$ cat src/rtl/status_flag_register.sv
// status_flag_register: derives NZCV from the EXE-stage ALU operation and
// holds both the architectural status register and a one-entry shadow copy
// that is used for exception entry and return.
module status_flag_register #(
  parameter int         WIDTH    = 32,
  parameter logic [3:0] RESET_SR = 4'b0000
) (
  input  logic             clk,
  input  logic             rst,
  input  logic             exe_valid,
  input  logic             s_bit,
  input  logic [3:0]       exe_cmd,
  input  logic [WIDTH-1:0] op_a,
  input  logic [WIDTH-1:0] op_b,
  input  logic             shifter_carry,
  input  logic             flush,
  input  logic             freeze,
  input  logic             save,
  input  logic             restore,
  output logic [WIDTH-1:0] alu_result,
  output logic [3:0]       sr,
  output logic [3:0]       sr_fwd,
  output logic [3:0]       shadow_sr,
  output logic             sr_updated
);

  localparam logic [3:0] CMD_MOV = 4'b0001;
  localparam logic [3:0] CMD_MVN = 4'b1001;
  localparam logic [3:0] CMD_ADD = 4'b0010;
  localparam logic [3:0] CMD_ADC = 4'b0011;
  localparam logic [3:0] CMD_SUB = 4'b0100;
  localparam logic [3:0] CMD_SBC = 4'b0101;
  localparam logic [3:0] CMD_AND = 4'b0110;
  localparam logic [3:0] CMD_ORR = 4'b0111;
  localparam logic [3:0] CMD_EOR = 4'b1000;

  logic [WIDTH-1:0] addend;
  logic             carry_in;
  logic             is_arith;
  logic             cmd_known;
  logic [WIDTH-1:0] logic_res;
  logic [WIDTH:0]   sum;
  logic [3:0]       alu_flags;
  logic             flag_we;
  logic [3:0]       pre_restore_sr;
  logic [3:0]       shadow_next;
  logic             updated_next;

  // ALU datapath and flag derivation; subtraction is an add of ~op_b so one
  // adder serves all four arithmetic commands and the overflow rule is shared.
  always_comb begin
    addend    = op_b;
    carry_in  = 1'b0;
    is_arith  = 1'b0;
    cmd_known = 1'b1;
    logic_res = '0;
    case (exe_cmd)
      CMD_ADD: is_arith = 1'b1;
      CMD_ADC: begin
        is_arith = 1'b1;
        carry_in = sr[1];
      end
      CMD_SUB: begin
        is_arith = 1'b1;
        addend   = ~op_b;
        carry_in = 1'b1;
      end
      CMD_SBC: begin
        is_arith = 1'b1;
        addend   = ~op_b;
        carry_in = sr[1];
      end
      CMD_MOV: logic_res = op_b;
      CMD_MVN: logic_res = ~op_b;
      CMD_AND: logic_res = op_a & op_b;
      CMD_ORR: logic_res = op_a | op_b;
      CMD_EOR: logic_res = op_a ^ op_b;
      default: cmd_known = 1'b0;
    endcase

    sum = {1'b0, op_a} + {1'b0, addend} + {{WIDTH{1'b0}}, carry_in};

    if (!cmd_known) begin
      alu_result = '0;
    end else if (is_arith) begin
      alu_result = sum[WIDTH-1:0];
    end else begin
      alu_result = logic_res;
    end

    alu_flags[3] = alu_result[WIDTH-1];
    alu_flags[2] = (alu_result == '0);
    if (is_arith) begin
      alu_flags[1] = sum[WIDTH];
      alu_flags[0] = (op_a[WIDTH-1] == addend[WIDTH-1]) &&
                     (alu_result[WIDTH-1] != op_a[WIDTH-1]);
    end else begin
      alu_flags[1] = shifter_carry;
      alu_flags[0] = sr[0];
    end

    if (!cmd_known) begin
      alu_flags = sr;
    end
  end

  // Next-state selection: freeze beats restore beats a flag write; the
  // shadow always captures the value that excludes the restore so that
  // save+restore together swaps the two registers.
  always_comb begin
    flag_we        = exe_valid & s_bit & ~flush & ~freeze;
    pre_restore_sr = flag_we ? alu_flags : sr;
    sr_fwd         = sr;
    updated_next   = 1'b0;
    shadow_next    = shadow_sr;
    if (!freeze) begin
      if (restore) begin
        sr_fwd       = shadow_sr;
        updated_next = 1'b1;
      end else if (flag_we) begin
        sr_fwd       = alu_flags;
        updated_next = 1'b1;
      end
      if (save) begin
        shadow_next = pre_restore_sr;
      end
    end
  end

  // Architectural status, shadow copy and update pulse registers.
  always_ff @(posedge clk or negedge rst) begin
    if (!rst) begin
      sr         <= RESET_SR;
      shadow_sr  <= RESET_SR;
      sr_updated <= 1'b0;
    end else begin
      sr         <= sr_fwd;
      shadow_sr  <= shadow_next;
      sr_updated <= updated_next;
    end
  end

endmodule

$ cat config.mk
export PLATFORM = ihp-sg13g2
export DESIGN_NAME = status_flag_register
export DESIGN_NICKNAME = d
export VERILOG_FILES = /design/src/rtl/status_flag_register.sv
export SDC_FILE = /design/constraint.sdc
export NUM_CORES = 1
export LEC_CHECK = 0
export ABC_CLOCK_PERIOD_IN_PS = 9300
export BUFFER_PORTS_ARGS = -buffer_cell sg13g2_buf_2
export CAP_MARGIN = 20
export CELL_PAD_IN_SITES_DETAIL_PLACEMENT = 0
export CELL_PAD_IN_SITES_GLOBAL_PLACEMENT = 1
export CORE_MARGIN = 25
export CORE_UTILIZATION = 43
export DETAILED_ROUTE_END_ITERATION = 7
export PLACE_DENSITY_LB_ADDON = 0.05
export SLEW_MARGIN = 20
export SYNTH_ARGS = -nofsm -noshare
export SYNTH_HDL_FRONTEND = slang
export SYNTH_SLANG_ARGS = --single-unit
$ cat constraint.sdc
create_clock -name clk -period 9.3 [get_ports clk]
set_input_delay 1.86 -clock clk [delete_from_list [all_inputs] [get_ports clk]]
set_output_delay 1.86 -clock clk [all_outputs]
set_load 0.1 [all_outputs]
Yosys cells after proc, flatten, opt, wreduce, memory -nomap -nowiden
Index checks and enable logic that the tools add are counted.
W data, S select, Z words.
Cells by class
  muxes and demuxes: 15
  add/subtract/negate cells: 2
  reductions and logical operators: 7
  bitwise gates (word level): 9
  equality and inequality tests: 11
Operator list (count)
  $pmux W32 S5: 1
  $mux W32: 3
  $add A32 B32 Y33: 1
  $add A33 B1 Y33: 1
  $and A32 B32 Y32: 1
  $logic_not A32 Y1: 1
  $not A32 Y32: 1
  $or A32 B32 Y32: 1
  $xor A32 B32 Y32: 1
  $eq A4 B3 Y1 const B: 4
  $mux W4: 4
  $reduce_or A9 Y1: 1
  $eq A4 B2 Y1 const B: 2
  $eq A4 B4 Y1 const B: 2
  $mux W1: 5
  $eq A4 B1 Y1 const B: 1
  $reduce_or A2 Y1: 2
  $reduce_or A4 Y1: 1
  $and A1 B1 Y1: 3
  $mux W2: 1
  $not A1 Y1: 2
  $pmux W1 S2: 1
  $reduce_and A2 Y1: 1
  $eq A1 B1 Y1: 1
  other kinds (2): 2
Word-level totals
  flip-flop bits (word level): 9
  word-level logic and storage cells: 47
  output and inout bits: 45
  bits of input ports: 77

Logic depth before layout (Yosys ltp)
  depth in word-level cells: 14
  mapped depth: 18
  depth with buffers taken out: 13

Worst setup path after synthesis
OpenSTA, ideal clock, no wires.
  kind: in2out
  from: input exe_cmd[2]
  to: output sr_fwd[2]
  path slack: 2023 ps
  arrival: 5417 ps
  stages: 17
  required time: 7440 ps
  path buffers: 4
  path through: nor2b_2 > buf_8 > buf_16 > a21oi_1 > or4_1 > buf_1 > nor4_2 > and3_2 > a21oi_2 > a21o_2 > buf_8 > nand4_1 > a21o_1 > nand4_1 > nor4_2 > nand4_1 > o21ai_1
On the way
  word-level cells in the longest chain between the ends: 12
  elaborated cells on any way between the ends: 27
  classes of those cells: 2 x add/sub; 9 x eq/ne; 11 x mux; 5 x reduce/logical
Ends and longest elaborated chain
  from (decl): line 12  | input logic [3:0] exe_cmd,
  $eq A4 B3 Y1: line 57  | case (exe_cmd)
  $reduce_or A2 Y1 (no source line)
  $mux W32
  $add A32 B32 Y33: line 81  | sum = {1'b0, op_a} + {1'b0, addend} + {{WIDTH{1'b0}}, carry_in};
  $add A33 B1 Y33: line 81
  $mux W32: line 85  | end else if (is_arith) begin
  $mux W32 (*): line 83  | if (!cmd_known) begin
  named net alu_result[22]: line 20  | output logic [WIDTH-1:0] alu_result,
  $logic_not A32 Y1 (*): line 92  | alu_flags[2] = (alu_result == '0);
  $mux W4 (*): line 102  | if (!cmd_known) begin
  $mux W4 (*): line 120  | end else if (flag_we) begin
  $mux W4 (*): line 117  | if (restore) begin
  $mux W4 (*): line 116  | if (!freeze) begin
  to (decl): line 22  | output logic [3:0] sr_fwd,
Mark *: on every way through the listed nets, which the timed path passes. The rest lies on a longest branch.

Final worst setup path
  from: input exe_cmd[2]
  to: output sr_fwd[2]
On the way
  word-level cells in the longest chain between the ends: 12
  elaborated cells on any way between the ends: 27
  classes of those cells: 2 x add/sub; 9 x eq/ne; 11 x mux; 5 x reduce/logical
Ends and longest elaborated chain (line)
  $eq A4 B3 Y1: 57
  $reduce_or A2 Y1 (no source line)
  $mux W32
  $add A32 B32 Y33: 81
  $add A33 B1 Y33: 81
  $mux W32: 85
  $mux W32: 83
  $logic_not A32 Y1: 92
  $mux W4 (*): 102
  $mux W4 (*): 120
  $mux W4 (*): 117
  $mux W4 (*): 116
Mark *: on every way between the ends. The rest lies on a longest branch, timed or not.

==> flow_summary_export.csv <==
group,metric,value,unit
logic_synthesis,yosysTopAreaCell,"o21ai_1",
final_layout,final_layout_size_suffix_gt1_share,10.94,%
pwr,ir_drop,1345,uV
detailed_routing,wl_per_cell,28.76,um
timing,slew_viol_final,0,
timing,slew_headroom,80.58,%
global_routing,grt_max_degree,9,
logic_synthesis,syn_inst,1236,
pwr,power_frac_clock,6.7,%
logic_synthesis,mappedNetlistArea,12390,um^2
clock_network,tritoncts,"built",
detailed_routing,dr_wl_metal3,17560,um
floorplan,tap_cells,0,
timing,rsz0062_at_grt,"false",
clock_network,h-tree-depth,1,
critical_path,start_kind,"primary input",
final_layout,fillers,1967,
logic_synthesis,synth_area_per_cell,10.03,um^2
detailed_routing,ant_nets,0,
global_routing,antenna_found_initial,0,
place,hpwlAfterDp,32140,um
critical_path,worstPathRequired,7440,ps
floorplan,initial_core_util,44.11,%
clock_network,ctsHoldBuffers,0,
floorplan,core,28100,um^2
clock_network,cts_buffers,3,
final_layout,layout_commonest_cell,"o21ai_1",
global_routing,grt_pass1_wl,58550,um
place,io_buffers,121,
detailed_routing,dr_wl_metal4,1521,um
clock_network,path_clk_slew,20,ps
pwr,p_switching,307.0,uW
critical_path,path_class,"primary input to primary output",
logic_synthesis,ys_warn_count,1,
timing,worstMarginPinSlew,487.0,ps
global_routing,grt_usage,10.16,%
global_routing,gr-total-overflow,0,
flow_run,cap_violations,0,
final_layout,syn_to_final_growth,6.105,%
pwr,comb_power_share,79.8,%
detailed_routing,drc_errors,0,
timing,min_period,7226,ps
clock_network,postCtsSetupBuffers,0,
place,dp.cells,1330,
detailed_routing,route.vias.total,8954,
timing,max_freq,138.4,MHz
logic_synthesis,synth_top_area_share,10.18,%
floorplan,pin_count,122,
clock_network,clock_latency,120,ps
logic_synthesis,synth_ff_type,"dfrbpq_1",
timing,drv_fanout,0,
floorplan,dieHeight,219.8,um
outcome,run_status,"finished, final reports clean",
timing,skew,2.014,ps
timing,hold_viol,0,
clock_network,clock_sinks,9,
pwr,internal_power,209.2,uW
logic_synthesis,ys_seq_elements,9,
final_layout,layout_common_cells,"139 x o21ai_1, 121 x buf_2, 117 x a21oi_1, 113 x buf_1, 109 x nand2_1",
timing,period_share,77.70,%
worst_hold_path,hp-class,"flop to flop",
global_routing,grt_pass1_vias,8739,
floorplan,die_area,48300,um^2
final_layout,multi_input_area,10340,um^2
clock_network,clockBufferDepth,2,
detailed_routing,firstDrtPassIters,4,
final_layout,nNetsFinal,1412,
logic_synthesis,ys_seq_area_share,3.558,%
critical_path,cp-end-kind,"primary output",
timing,setup_violations,0,
pwr,powerDensity,39.33,nW/um^2
place,gp_congestion,0.5257,
final_layout,final_cells,1334,
detailed_routing,metal2Wirelength,19260,um
timing,timing.setup.tns,0,ps
critical_path,crit_fanout,8,
detailed_routing,vias_per_cell,6.712,
logic_synthesis,ys_types,39,
floorplan,die_w,219.8,um
floorplan,rows,44,
detailed_routing,initialDrtViolationCount,619,
detailed_routing,wl,38360,um
logic_synthesis,synthesis.nets,1313,
final_layout,regArea,440.9,um^2
pwr,power_frac_seq,13.5,%
final_layout,num_antenna_cells,0,
clock_network,clockRootBuffer,"buf_8",
critical_path,worstPathArrival,5370,ps
pwr,power_leakage,0.9476,uW
clock_network,cts_resized,0,
pwr,switching_share,59.36,%
logic_synthesis,synth_area_leaders,"o21ai_1 10%, a21oi_1 8.6%, xnor2_1 8.0%, buf_1 6.4%, nand2_1 6.4%",
[final cells by class]
cell class	instances	share of cell area [%]
timing repair buffer	234	14.58
clock inverter	1	0.04139
inverter	68	2.842
multi-input combinational	1019	78.64
clock buffer	3	0.5381
sequential	9	3.353
[worst max-delay path: stages]
cell and delay (ps):
buf_2 80, nor2b_2 120, buf_1 190, buf_1 220
a21oi_1 110, a221oi_1 420, nand2_1 190, or4_1 290
a221oi_1 320, nor3_1 130, xnor2_1 120, a21oi_1 120
nand4_1 190, nor4_1 370, nand4_1 230, o21ai_1 150
buf_2 250
[sequential cells by signal, indices dropped and copies added (netlist names)]
signal / flops
shadow_sr: 4
sr: 4
sr_updated: 1
[power by group through the flow]
| stage | sequential [uW] | combinational (uW) | clock, uW |
|---|---|---|---|
| finish | 69.7 | 413 | 34.9 |
| floorplan | 102 | 289 | 0 |
| detailed placement | 70.4 | 411 | 0 |
| CTS | 70.0 | 412 | 34.7 |
| global placement | 70.3 | 411 | 0 |
| global route | 70.9 | 444 | 36.3 |
[cell families (layout without fill, tap and decap cells)]
group | Yosys count | after routing | share of synthesized area [%]
DFF | 9 | 9 | 3.558
AOI/OAI and AO/OA | 385 | 385 | 31.96
buffers and inverters | 208 | 306 | 13.00
muxes | 24 | 24 | 3.514
xor gates and xnor gates | 78 | 78 | 9.136
and+or+nand+nor | 532 | 532 | 38.83
[metrics by stage]
step / hold slack [ps] / power [uW] / area [um^2] / worst slack [ps] / util, %
after floorplan: 542.5 / 391.7 / 12390 / 2023 / -
after CTS: 297.6 / 516.8 / 13150 / 2089 / 46.80
final: 297.9 / 517.2 / 13150 / 2074 / 46.80
after detailed placement: 290.4 / 481.3 / 13070 / 2100 / 46.53
after global routing: 314.1 / 551.2 / 13150 / 1768 / 46.80
after global placement: 288.4 / 481.1 / 13070 / 2056 / 46.53
[synthesized netlist by cell type (7+ instances only)]
cell type	number
nor4_1	16
buf_2	18
nand3b_1	17
nand2_1	109
o21ai_1	139
xor2_1	10
nand2b_1	27
a22oi_1	50
buf_1	109
nor2b_1	21
and2_1	33
or2_1	30
a221oi_1	45
xnor2_1	68
a21oi_1	117
and3_1	8
or3_1	14
dfrbpq_1	9
nand4_1	20
a21o_1	28
nor2_1	103
buf_8	7
nor3_1	52
nand3_1	54
mux2_1	24
inv_1	66
or4_1	9
[metal layers]
layer	global-route usage, %	part of all wire, %	vias to the layer above
Metal5	0	0.050	-
Metal4	0.3195	4.0	3
Metal3	16.66	46	265
Metal2	24.53	50	4152
Metal1	-	-	4534
[final timing paths]
check                                to         start  cells past startpoint  slack [ps]
setup / recovery              sr_fwd[2]    exe_cmd[2]                     17        2070
min in group asynchronous    sr_updated           rst                      1        1940
hold reg to reg            shadow_sr[1]  shadow_sr[1]                      2         300
hold / removal             shadow_sr[1]  shadow_sr[1]                      2         300
setup reg to reg                  sr[2]         sr[1]                     13        6480
max in group asynchronous  shadow_sr[0]           rst                      2        7150
Power figures use the tool's default switching activity.
